$ cat config.mk
export PLATFORM = asap7
export DESIGN_NAME = fetch_align_unit_flat
export DESIGN_NICKNAME = d
export VERILOG_FILES = /design/src/rtl/fetch_align_unit_if.sv /design/src/rtl/fetch_align_unit.sv /design/src/flat_wrapper.sv
export SDC_FILE = /design/constraint.sdc
export NUM_CORES = 1
export LEC_CHECK = 0
export ABC_AREA = 1
export BUFFER_PORTS_ARGS = -buffer_cell BUFx2_ASAP7_75t_R
export CAP_MARGIN = 20
export CORE_MARGIN = 1.2
export CORE_UTILIZATION = 53
export CORNER = TC
export CTS_BUF_LIST = BUFx8_ASAP7_75t_R
export DETAILED_ROUTE_END_ITERATION = 6
export GPL_ROUTABILITY_DRIVEN = 1
export PLACE_DENSITY = 0.8
export SETUP_SLACK_MARGIN = 30.0
export SYNTH_ARGS = -nofsm -noshare
export SYNTH_HDL_FRONTEND = slang
export SYNTH_SLANG_ARGS = --single-unit
$ cat constraint.sdc
# times in ps, capacitances in fF
create_clock -name clk -period 280 [get_ports clk]
set_input_delay 14 -clock clk [delete_from_list [all_inputs] [get_ports clk]]
set_output_delay 14 -clock clk [all_outputs]
set_load 10 [all_outputs]
$ cat src/rtl/fetch_align_unit_if.sv
`default_nettype none
// +----------------------------------------------------------------------------+
// | Module      : fetch_align_unit_if                                           |
// | Description : Memory-side and decode-side buses of the fetch align unit.    |
// | Revision    : 1.0 - initial release                                         |
// +----------------------------------------------------------------------------+
interface fetch_align_unit_if;
    logic        mem_req;
    logic [31:0] mem_addr;
    logic        mem_ready;
    logic        mem_rvalid;
    logic [31:0] mem_rdata;
    logic        redirect;
    logic [31:0] redirect_pc;
    logic        instr_valid;
    logic        instr_ready;
    logic [31:0] instr_out;
    logic [31:0] pc_out;

    modport master (
        output mem_req, mem_addr, instr_valid, instr_out, pc_out,
        input  mem_ready, mem_rvalid, mem_rdata, redirect, redirect_pc, instr_ready
    );

    modport slave (
        input  mem_req, mem_addr, instr_valid, instr_out, pc_out,
        output mem_ready, mem_rvalid, mem_rdata, redirect, redirect_pc, instr_ready
    );
endinterface
`default_nettype wire

$ cat src/rtl/fetch_align_unit.sv
`default_nettype none
// +----------------------------------------------------------------------------+
// | Module      : fetch_align_unit                                              |
// | Description : Word fetch with a 3-halfword buffer that realigns 16/32-bit   |
// |               instructions for decode.                                      |
// | Revision    : 1.0 - initial release                                         |
// +----------------------------------------------------------------------------+
module fetch_align_unit #(
    parameter logic [31:0] RESET_PC = 32'h0000_0000
) (
    input  wire logic               clk,
    input  wire logic               rst,
    fetch_align_unit_if.master      bus
);

    localparam logic [31:0] c_FETCH_RESET = {RESET_PC[31:2], 2'b00};
    localparam logic [31:0] c_HEAD_RESET  = {RESET_PC[31:1], 1'b0};

    logic [31:0] r_fetch_addr;
    logic [15:0] r_buf [0:2];
    logic [1:0]  r_count;
    logic [31:0] r_head_pc;
    logic        r_outstanding;
    logic        r_drop;
    logic        r_skip_low;

    logic        w_head_is32;
    logic        w_instr_valid;
    logic        w_mem_req;
    logic        w_accept;
    logic        w_rsp;
    logic        w_append;
    logic        w_fire;
    logic [1:0]  w_consume;
    logic [1:0]  w_append_cnt;
    logic [1:0]  w_base;
    logic [15:0] w_first_hw;
    logic [15:0] w_buf_nxt [0:2];
    logic [1:0]  w_count_nxt;

    // Any low-bit pattern 11 needs a second halfword before it can be presented.
    assign w_head_is32   = &r_buf[0][1:0];
    assign w_instr_valid = w_head_is32 ? (r_count >= 2'd2) : (r_count != 2'd0);

    assign bus.instr_valid = w_instr_valid;
    assign bus.instr_out   = w_head_is32 ? {r_buf[1], r_buf[0]} : {16'h0000, r_buf[0]};
    assign bus.pc_out      = r_head_pc;

    // Only ask for a word when both of its halfwords are guaranteed to fit.
    assign w_mem_req    = !rst && !r_outstanding && (r_count <= 2'd1) && !bus.redirect;
    assign bus.mem_req  = w_mem_req;
    assign bus.mem_addr = r_fetch_addr;

    assign w_accept     = w_mem_req && bus.mem_ready;
    assign w_rsp        = bus.mem_rvalid && r_outstanding;
    assign w_append     = w_rsp && !r_drop && !bus.redirect;
    assign w_fire       = w_instr_valid && bus.instr_ready;
    assign w_consume    = !w_fire ? 2'd0 : (w_head_is32 ? 2'd2 : 2'd1);
    assign w_append_cnt = !w_append ? 2'd0 : (r_skip_low ? 2'd1 : 2'd2);
    assign w_base       = r_count - w_consume;
    assign w_first_hw   = r_skip_low ? bus.mem_rdata[31:16] : bus.mem_rdata[15:0];
    assign w_count_nxt  = r_count + w_append_cnt - w_consume;

    // Shift out consumed halfwords first, then land new ones just past the survivors.
    always_comb begin
        w_buf_nxt[0] = r_buf[0];
        w_buf_nxt[1] = r_buf[1];
        w_buf_nxt[2] = r_buf[2];
        case (w_consume)
            2'd1: begin
                w_buf_nxt[0] = r_buf[1];
                w_buf_nxt[1] = r_buf[2];
                w_buf_nxt[2] = 16'h0000;
            end
            2'd2: begin
                w_buf_nxt[0] = r_buf[2];
                w_buf_nxt[1] = 16'h0000;
                w_buf_nxt[2] = 16'h0000;
            end
            default: ;
        endcase
        if (w_append) begin
            case (w_base)
                2'd0: begin
                    w_buf_nxt[0] = w_first_hw;
                    if (!r_skip_low) w_buf_nxt[1] = bus.mem_rdata[31:16];
                end
                2'd1: begin
                    w_buf_nxt[1] = w_first_hw;
                    if (!r_skip_low) w_buf_nxt[2] = bus.mem_rdata[31:16];
                end
                default: w_buf_nxt[2] = w_first_hw;
            endcase
        end
    end

    always_ff @(posedge clk) begin
        if (rst) begin
            r_fetch_addr  <= c_FETCH_RESET;
            r_count       <= 2'd0;
            r_head_pc     <= c_HEAD_RESET;
            r_outstanding <= 1'b0;
            r_drop        <= 1'b0;
            r_skip_low    <= RESET_PC[1];
            for (int i = 0; i < 3; i++) r_buf[i] <= 16'h0000;
        end else if (bus.redirect) begin
            r_count       <= 2'd0;
            r_head_pc     <= bus.redirect_pc & ~32'd1;
            r_fetch_addr  <= {bus.redirect_pc[31:2], 2'b00};
            r_skip_low    <= bus.redirect_pc[1];
            // A response still in flight belongs to the old path.
            r_outstanding <= r_outstanding && !bus.mem_rvalid;
            r_drop        <= r_outstanding && !bus.mem_rvalid;
        end else begin
            for (int i = 0; i < 3; i++) r_buf[i] <= w_buf_nxt[i];
            r_count   <= w_count_nxt;
            r_head_pc <= r_head_pc + {29'd0, w_consume, 1'b0};
            if (w_accept) begin
                r_outstanding <= 1'b1;
                r_fetch_addr  <= r_fetch_addr + 32'd4;
            end else if (w_rsp) begin
                r_outstanding <= 1'b0;
            end
            if (w_rsp) begin
                r_drop <= 1'b0;
                if (!r_drop) r_skip_low <= 1'b0;
            end
        end
    end

endmodule
`default_nettype wire

$ cat src/flat_wrapper.sv
// flat-port wrapper written by rule: the top's interface ports become plain ports
module fetch_align_unit_flat 
#(
    parameter logic [31:0] RESET_PC = 32'h0000_0000
)
  (clk, rst, bus_mem_req, bus_mem_addr, bus_instr_valid, bus_instr_out, bus_pc_out, bus_mem_ready, bus_mem_rvalid, bus_mem_rdata, bus_redirect, bus_redirect_pc, bus_instr_ready);
  fetch_align_unit_if bus_i ();
  input  wire logic clk;
  input  wire logic rst;
  output wire logic [$bits(bus_i.mem_req)-1:0] bus_mem_req;
  output wire logic [$bits(bus_i.mem_addr)-1:0] bus_mem_addr;
  output wire logic [$bits(bus_i.instr_valid)-1:0] bus_instr_valid;
  output wire logic [$bits(bus_i.instr_out)-1:0] bus_instr_out;
  output wire logic [$bits(bus_i.pc_out)-1:0] bus_pc_out;
  input wire logic [$bits(bus_i.mem_ready)-1:0] bus_mem_ready;
  input wire logic [$bits(bus_i.mem_rvalid)-1:0] bus_mem_rvalid;
  input wire logic [$bits(bus_i.mem_rdata)-1:0] bus_mem_rdata;
  input wire logic [$bits(bus_i.redirect)-1:0] bus_redirect;
  input wire logic [$bits(bus_i.redirect_pc)-1:0] bus_redirect_pc;
  input wire logic [$bits(bus_i.instr_ready)-1:0] bus_instr_ready;
  assign bus_mem_req = bus_i.mem_req;
  assign bus_mem_addr = bus_i.mem_addr;
  assign bus_instr_valid = bus_i.instr_valid;
  assign bus_instr_out = bus_i.instr_out;
  assign bus_pc_out = bus_i.pc_out;
  assign bus_i.mem_ready = bus_mem_ready;
  assign bus_i.mem_rvalid = bus_mem_rvalid;
  assign bus_i.mem_rdata = bus_mem_rdata;
  assign bus_i.redirect = bus_redirect;
  assign bus_i.redirect_pc = bus_redirect_pc;
  assign bus_i.instr_ready = bus_instr_ready;
  fetch_align_unit #(.RESET_PC(RESET_PC)) u_core (.clk(clk), .rst(rst), .bus(bus_i));
endmodule
# Word-level counts from Yosys, hierarchy flattened
# Memory sizes are Yosys's and may differ from the RTL's.
# Cells that the tools add are included.
# totals
in_bits	70
register_bits	69
elab_cells	77
out_inout_bits	98
memories	1
mem_bits_rw	48
# memory_table
memory	depth	word_bits	rd	rd_clocked_by_memory_dff	write_ports	line_no	text
u_core.r_buf	3	16	3	0	3	fetch_align_unit.sv:20	logic [15:0] r_buf [0:2];
# classes
addsub	5
magnitude_cmp	2
n_eq_ne	4
reduce_logical	22
bitwise_logic	3
mux	32
# ops
op	n
$mux W32	4
$mux W16	7
$pmux W48 S2	1
$pmux W16 S2	2
$mux W48	1
$add A32 B3 Y32	1
$add A32 B3 Y32 const B	1
$mux W1	13
$logic_and A1 B1 Y1	9
$mux W2	4
$reduce_bool A2 Y1	3
$logic_not A1 Y1	5
$eq A2 B1 Y1 const B	2
$reduce_and A2 Y1	2
$sub A2 B2 Y2	2
$or A1 B1 Y1	3
$reduce_bool A3 Y1	1
$add A2 B2 Y2	1
$eq A2 B2 Y1 const B	1
$ge A2 B2 Y1 const B	1
$le A2 B1 Y1 const B	1
$logic_not A2 Y1	1
$ne A2 B2 Y1 const B	1
$reduce_or A2 Y1	1

# Logic depth before layout (Yosys ltp)
# Gate-level depths: netlist of run 1.
# logic_depth
word_depth	10
ltp_mapped	12

# Least setup slack after synthesis of run 1
# No wires, ideal clock.
# synth_timing
path_type	register to register
startpoint	register u_core.r_fetch_addr[15] (netlist: u_core.bus.mem_addr[15])
endpoint	register u_core.r_fetch_addr[27] (netlist: u_core.bus.mem_addr[27])
n_path_buf	0
path_stages_with_launch	9
t_arrival_ps	296.9
setup_slack_ps	-38.4
path_cell_list	DFFHQNx1 -> INVx1 -> AND4x1 -> NAND2x1 -> NOR2x1 -> AND2x2 -> NOR2x1 -> OR3x1 -> AOI21x1
# synth_between
elab_chain_cells	3
# synth_rtl
item	line_no	text
from (decl)	fetch_align_unit.sv:19	logic [31:0] r_fetch_addr;
from (signal assigned)	fetch_align_unit.sv:99	r_fetch_addr <= c_FETCH_RESET;
from (signal assigned)	fetch_align_unit.sv:109	r_fetch_addr <= {bus.redirect_pc[31:2], 2'b00};
from (signal assigned)	fetch_align_unit.sv:120	r_fetch_addr <= r_fetch_addr + 32'd4;
$add A32 B3 Y32	fetch_align_unit.sv:120	
$mux W32	fetch_align_unit.sv:118	if (w_accept) begin
$mux W32	fetch_align_unit.sv:106	end else if (bus.redirect) begin
# No other way between the ends. The select of a mux whose other input is x is not followed.
# A chain may end at the register's enable or synchronous reset.

==> flow_summary.toml, run 1 <==
[run_status]
status = "finished with violations"
violations = "setup timing"

[final_layout]
n_fill_cell = 928
drive_above_1_share = 0.478
area_growth_pct = 34.8
regArea_um2 = 33.3
multiInputGateArea_um2 = 81.4
fin_cells = 1508
nets = 1456
fin_util = 0.734
antenna_cells = 0

[pwr]
total_power_mw = 1.26
power_leakage_nw = 187
vdd_drop_max_v = 0.00352
power_density_nw_per_um2 = 7620

[hold_path]
holdPathStages = 4
hold_path_class = "in2reg"

[clock_network]
clockBufferDepth = 2
path_clk_slew_ps = 17
cts_sinks = 114
cts_buffers = 17
clk-insertion-delay-late_ps = 65
cts_root_buf = "BUFx8"
cts_tree = "built"
htree_levels = 4

[synthesis]
synthFlopType = "DFFHQNx1"
ys_async_sr_fraction = 0
ys_seq_elements = 114
ys_types = 40
yosysWarnings = 1
syn_area_per_cell_um2 = 0.115
netlist_instances = 1064
syn-cell-area_um2 = 123
ys_seq_area_frac = 0.271

[sta]
slew_violations = 0
setup_viol_count_final = 78
tightest_slew_ps = 146
fin_crit_ps = 302
fin_setup_tns_ps = -864
hold_viol = 0
finalWorstSetupSlack_ps = -21.9
rsz0062_at_grt = "true"
clock_skew_ps = 4.66
finalCritPeriodShare = 1.08
fmax_mhz = 3310
relSlewSlack = 0.543

[die]
start_util = 0.545
die_area_um2 = 311
io_pins = 168
fp.coreArea_um2 = 225
die_x_um = 17.6
die_h_um = 17.6
row_count = 55

[detailed_routing]
vias = 11024
wl_m2_um = 1140
drt_iter0_markers = 205
drc = 0
m4_length_um = 505
wl_m3_um = 1750
wl_um = 3530
wl_per_cell_um = 2.34
viasPerCell = 7.31
antenna_left = 0
dr.pass1.iters = 4

[critical_path]
crit_end = "u_core.r_buf[0][47]$_SDFFCE_PN0P_"
cp.required_ps = 329
path_class = "reg2reg"
crit_path_start = "u_core.r_count[0]$_SDFF_PP0_"
reg2reg_from = "u_core.r_count[0]$_SDFF_PP0_"
cp_max_fo = 4
crit_arrival_ps = 351
crit_path_end_kind = "flip-flop"
cp-start-kind = "flip-flop"
r2r-end = "u_core.r_buf[0][47]$_SDFFCE_PN0P_"
reg2reg_slack_ps = -22
r2r_cells = 11

[global_routing]
grt_max_degree = 35
grt_usage = 0.134
grt_overflow = 0
grt_pass1_wl_um = 5260
grt_pass1_vias = 10151

[place]
port_buffers = 163
dp.cells = 1364
place_hpwl_um = 2420
pre_cts_ws_ps = -16.8
gp_congestion = 0.603

[run]
drv_cap = 0
-- synthesized netlist by cell type (14+ instances only) --
cell type | number | area (µm²)
AND2x2 | 96 | 8.40
AND3x1 | 38 | 3.32
AO21x1 | 34 | 2.97
AO22x1 | 22 | 2.89
AOI21x1 | 84 | 9.80
BUFx2 | 53 | 3.86
DFFHQNx1 | 114 | 33.2
INVx1 | 142 | 6.21
NAND2x1 | 102 | 8.92
NOR2x1 | 49 | 4.29
OA211x2 | 15 | 1.75
OA21x2 | 20 | 2.04
OA22x2 | 14 | 2.04
OAI21x1 | 107 | 12.5
OR2x2 | 16 | 1.40
OR3x1 | 39 | 3.41
XOR2x2 | 20 | 3.21
-- routing by layer --
metal | vias up | track usage | share of wire
M1 | 4144 | - | -
M2 | 5785 | 0.301 | 0.32
M3 | 950 | 0.276 | 0.50
M4 | 145 | 0.0361 | 0.14
M5 | 0 | 0.0372 | 0.037
M6 | 0 | 0 | 0
M7 | - | 0 | 0
-- state kept, by name, indices dropped and copies added, names as in the netlist --
name                  flops
u_core.bus.mem_addr      30
u_core.r_count            2
u_core.bus.pc_out        31
u_core.r_skip_low         1
u_core.r_outstanding      1
u_core.r_drop             1
u_core.r_buf             48
-- critical path, stage by stage (launching register included) --
cell and delay, ps:
DFFHQNx1 57, INVx2 13, OAI21x1 12, AOI21x1 24
AO21x2 34, NAND2x2 23, BUFx6f 25, OAI21x1 10
AOI21x1 27, BUFx3 32, AOI21x1 13, OAI21x1 14
-- final cells by class --
| type | instances | area share |
|---|---|---|
| clock buffers | 18 | 0.0190 |
| clock inverters | 13 | 0.00511 |
| inverters | 152 | 0.0440 |
| multi-input cells | 724 | 0.492 |
| flip-flops and latches | 114 | 0.201 |
| well taps | 110 | 0.0194 |
| tie cells | 3 | 0.000793 |
| repair buffers | 371 | 0.217 |
| repair inverters | 3 | 0.00194 |
-- power by group --
part           internal (mW)  switching [mW]
clock network          0.230           0.209
registers              0.504          0.0172
logic                  0.112           0.189
-- cells by family (layout without fill, tap and decap cells) --
family / Yosys count / count (layout) / synth area share
compound gates: 323 / 323 / 0.308
xor+xnor: 20 / 20 / 0.0261
buf+inv: 225 / 557 / 0.104
flops: 114 / 114 / 0.271
other cells: 1 / 3 / 0.000356
simple gates: 381 / 381 / 0.290
-- stage by stage --
stage | cell area (µm²) | hold slack, ps
floorplan | 126 | 18.5
global placement | 144 | 41.6
detailed placement | 144 | 41.9
CTS | 162 | 0.212
global route | 165 | 0.136
finish | 165 | 1.46
-- how the worst min path moves through the flow --
stage                             start                                 to  slack (ps)
floorplan           bus_redirect_pc[15]   u_core.bus.pc_out[15]$_SDFF_PP0_          19
global route          bus_mem_rdata[26]  u_core.r_buf[0][10]$_SDFFCE_PN0P_         0.1
CTS                   bus_mem_rdata[28]  u_core.r_buf[0][12]$_SDFFCE_PN0P_         0.2
finish                bus_mem_rdata[26]  u_core.r_buf[0][10]$_SDFFCE_PN0P_           1
detailed placement   bus_redirect_pc[1]    u_core.bus.pc_out[1]$_SDFF_PP0_          42
global placement     bus_redirect_pc[4]    u_core.bus.pc_out[4]$_SDFF_PP0_          42
-- timing repair --
item,4_1_cts,5_1_grt
endpoints found under the hold margin,63,0
gates cloned,6,2
setup endpoints to repair,122,124
setup buffers,29,16
pin swaps,55,41
hold buffers,60,0
gates resized for setup,140,29
-- cells in the final DEF, fill, tap and decap left out, types with 5 or more instances in the layout --
master    count
AND2x2       58
AND2x4       40
AND3x1       32
AND3x4        7
AND4x1        6
AND5x1        5
AO21x1       33
AO22x1       22
AO32x1        6
AOI21x1      84
AOI22x1       9
BUFx12f      21
BUFx2       206
BUFx3        95
BUFx6f       47
BUFx8        18
DFFHQNx1    113
INVx1       122
INVx2        29
INVx3        10
NAND2x1      88
NAND2x2      20
NAND3x1       7
NOR2x1       42
NOR2x2       13
OA211x2      15
OA21x2       20
OA22x2       14
OAI21x1     107
OAI22x1       7
OR2x2        16
OR3x1        39
XOR2x2       20
No activity file was read; power rests on OpenSTA's default activity.
==> inputs of run 2 (changes only) <==
==> constraint.sdc (replaced) <==
# times in ps, capacitances in fF
create_clock -name clk -period 280 [get_ports clk]
set_input_delay 42 -clock clk [delete_from_list [all_inputs] [get_ports clk]]
set_output_delay 42 -clock clk [all_outputs]
set_load 10 [all_outputs]
==> run 2 against run 1 <==
Effect of this change:
- the flow still finishes with violations (setup timing)
- critical endpoint is now u_core.bus.pc_out[29]$_SDFF_PP0_
- clock power is 8.9% higher
- maximum frequency is 2.4% higher
- utilization is 2.7 points lower
- clock skew is 0.43 ps lower
- highest routed layer unchanged
==> flow_summary.toml, run 2 (same netlist as run 1, synthesis figures left out) <==
[sta]
setup_viol_count_final = 88
finalWorstSetupSlack_ps = -14.9
fin_crit_ps = 295
relSlewSlack = 0.667
clock_skew_ps = 4.23
tightest_slew_ps = 106
fmax_mhz = 3390
rsz0062_at_grt = "true"
hold_viol = 0
slew_violations = 0
finalCritPeriodShare = 1.05

[final_layout]
fin_util = 0.707
nets = 1400
layout_common_cells = "142 x BUFx2, 117 x INVx1, 113 x DFFHQNx1"
area_growth_pct = 29.7
final_common_cell = "BUFx2"
antenna_cells = 0
largest_reg_flops = 48
drive_above_1_share = 0.459
fin_cells = 1452
largest_register = "u_core.r_buf"

[critical_path]
cp_cell_sequence = "INVx2, OAI21x1, AOI21x1, OAI21x1, NOR2x2, BUFx6f, AND2x4, AND3x1, XOR2x2, OAI21x1"
cp.required_ps = 327
crit_arrival_ps = 342
crit_buf_inv = 2
cpLargestDelayFamily = "compound AO/OA/AOI/OAI gates"
path_class = "reg2reg"
crit_path_start = "u_core.r_count[0]$_SDFF_PP0_"
crit_path_end_kind = "flip-flop"
cp-start-kind = "flip-flop"
crit_slowest_cell = "DFFHQNx1"
crit_top_cell = "OAI21x1"
reg2reg_from = "u_core.r_count[0]$_SDFF_PP0_"
max_stage_delay_ps = 56
r2r_cells = 10
reg2reg_slack_ps = -15
cp_max_fo = 8
cp_num_cells = 10

[detailed_routing]
dr.pass1.iters = 4
drt_iter0_markers = 183
wl_um = 3290
wl_m3_um = 1580
viasPerCell = 7.32
antenna_left = 0
wl_per_cell_um = 2.27
wl_m2_um = 1110
vias = 10629
drc = 0
m4_length_um = 476

[die]
io_pins = 168
row_count = 55
start_util = 0.545
fp.coreArea_um2 = 225
die_x_um = 17.6
die_area_um2 = 311
die_h_um = 17.6

[clock_network]
clk-insertion-delay-late_ps = 63
htree_levels = 4
cts_sinks = 114
cts_root_buf = "BUFx8"
cts_buffers = 17
clockBufferDepth = 2
path_clk_slew_ps = 15
cts_tree = "built"

[run_status]
violations = "setup timing"
status = "finished with violations"

[global_routing]
grt_pass1_vias = 9922
use_m2 = 0.291
grt_util_m4 = 0.0426
grt_pass1_wl_um = 4990
grt_max_degree = 42
grt_usage = 0.127
grt_busiest_layer = "M2"
grt_use_m3 = 0.251
grt_overflow = 0

[place]
gp_congestion = 0.589
dp.cells = 1372
port_buffers = 163
place_hpwl_um = 2370

[hold_path]
hold_path_class = "in2reg"
holdPathStages = 2
hold_start = "bus_redirect_pc[4]"

[run]
drv_cap = 0

[pwr]
vdd_drop_max_v = 0.00375
power_density_nw_per_um2 = 8040
power_leakage_nw = 176
[run 2: changes by cell type in the layout (fill, tap and decap cells not counted), sizes merged]
cell / before / now
BUF: 389 / 336
NAND2: 108 / 109
INV: 168 / 164
[run 2: stage by stage]
step | instance area, µm² | setup slack (ps) | TNS (ps) | hold WS [ps] | power, mW
CTS | 156 | -13.6 | -601 | 0.180 | 1.28
global placement | 145 | -17.0 | -561 | 51.8 | 0.806
global route | 159 | -24.9 | -1745 | 0.920 | 1.31
floorplan | 126 | -28.3 | -883 | 46.5 | 0.741
finish | 159 | -14.9 | -889 | 3.50 | 1.28
detailed placement | 145 | -19.7 | -685 | 52.0 | 0.807
[run 2: worst paths after layout]
| check | endpoint |
|---|---|
| worst max register to register | u_core.bus.pc_out[29]$_SDFF_PP0_ |
| worst min-delay path | u_core.bus.pc_out[4]$_SDFF_PP0_ |
| worst max-delay path | u_core.bus.pc_out[29]$_SDFF_PP0_ |
| worst min register to register | u_core.r_buf[0][16]$_SDFFCE_PN0P_ |
[run 2: power breakdown]
group          total, mW  leakage, nW  internal [mW]  switching, mW
Sequential         0.521         25.4          0.504         0.0169
Combinational      0.283          145          0.101          0.182
Clock              0.478         5.94          0.275          0.203
Total               1.28          176          0.880          0.401
[run 2: cell type report]
class | instances | area [µm²]
Timing Repair inverter | 3 | 0.248
Multi-Input combinational cell | 725 | 80.7
Clock inverter | 9 | 0.656
Tie cell | 3 | 0.131
Timing Repair Buffer | 314 | 29.8
Sequential cell | 114 | 33.3
Tap cell | 110 | 3.21
Clock buffer | 22 | 3.85
Inverter | 152 | 7.38
Fill cell | 1049 | 66.0
[run 2: what timing repair did]
item	4_1_cts	5_1_grt
setup buffers	28	12
gates cloned	6	2
endpoints found under the hold margin	0	2
pin swaps	59	53
resized for setup	93	42
setup endpoints to repair	125	130
hold buffers	0	1
[run 2: per-layer routing]
layer | share of wire | vias up
M7 | 0 | -
M6 | 0 | 0
M5 | 0.038 | 0
M4 | 0.14 | 152
M3 | 0.48 | 877
M2 | 0.34 | 5569
M1 | - | 4031
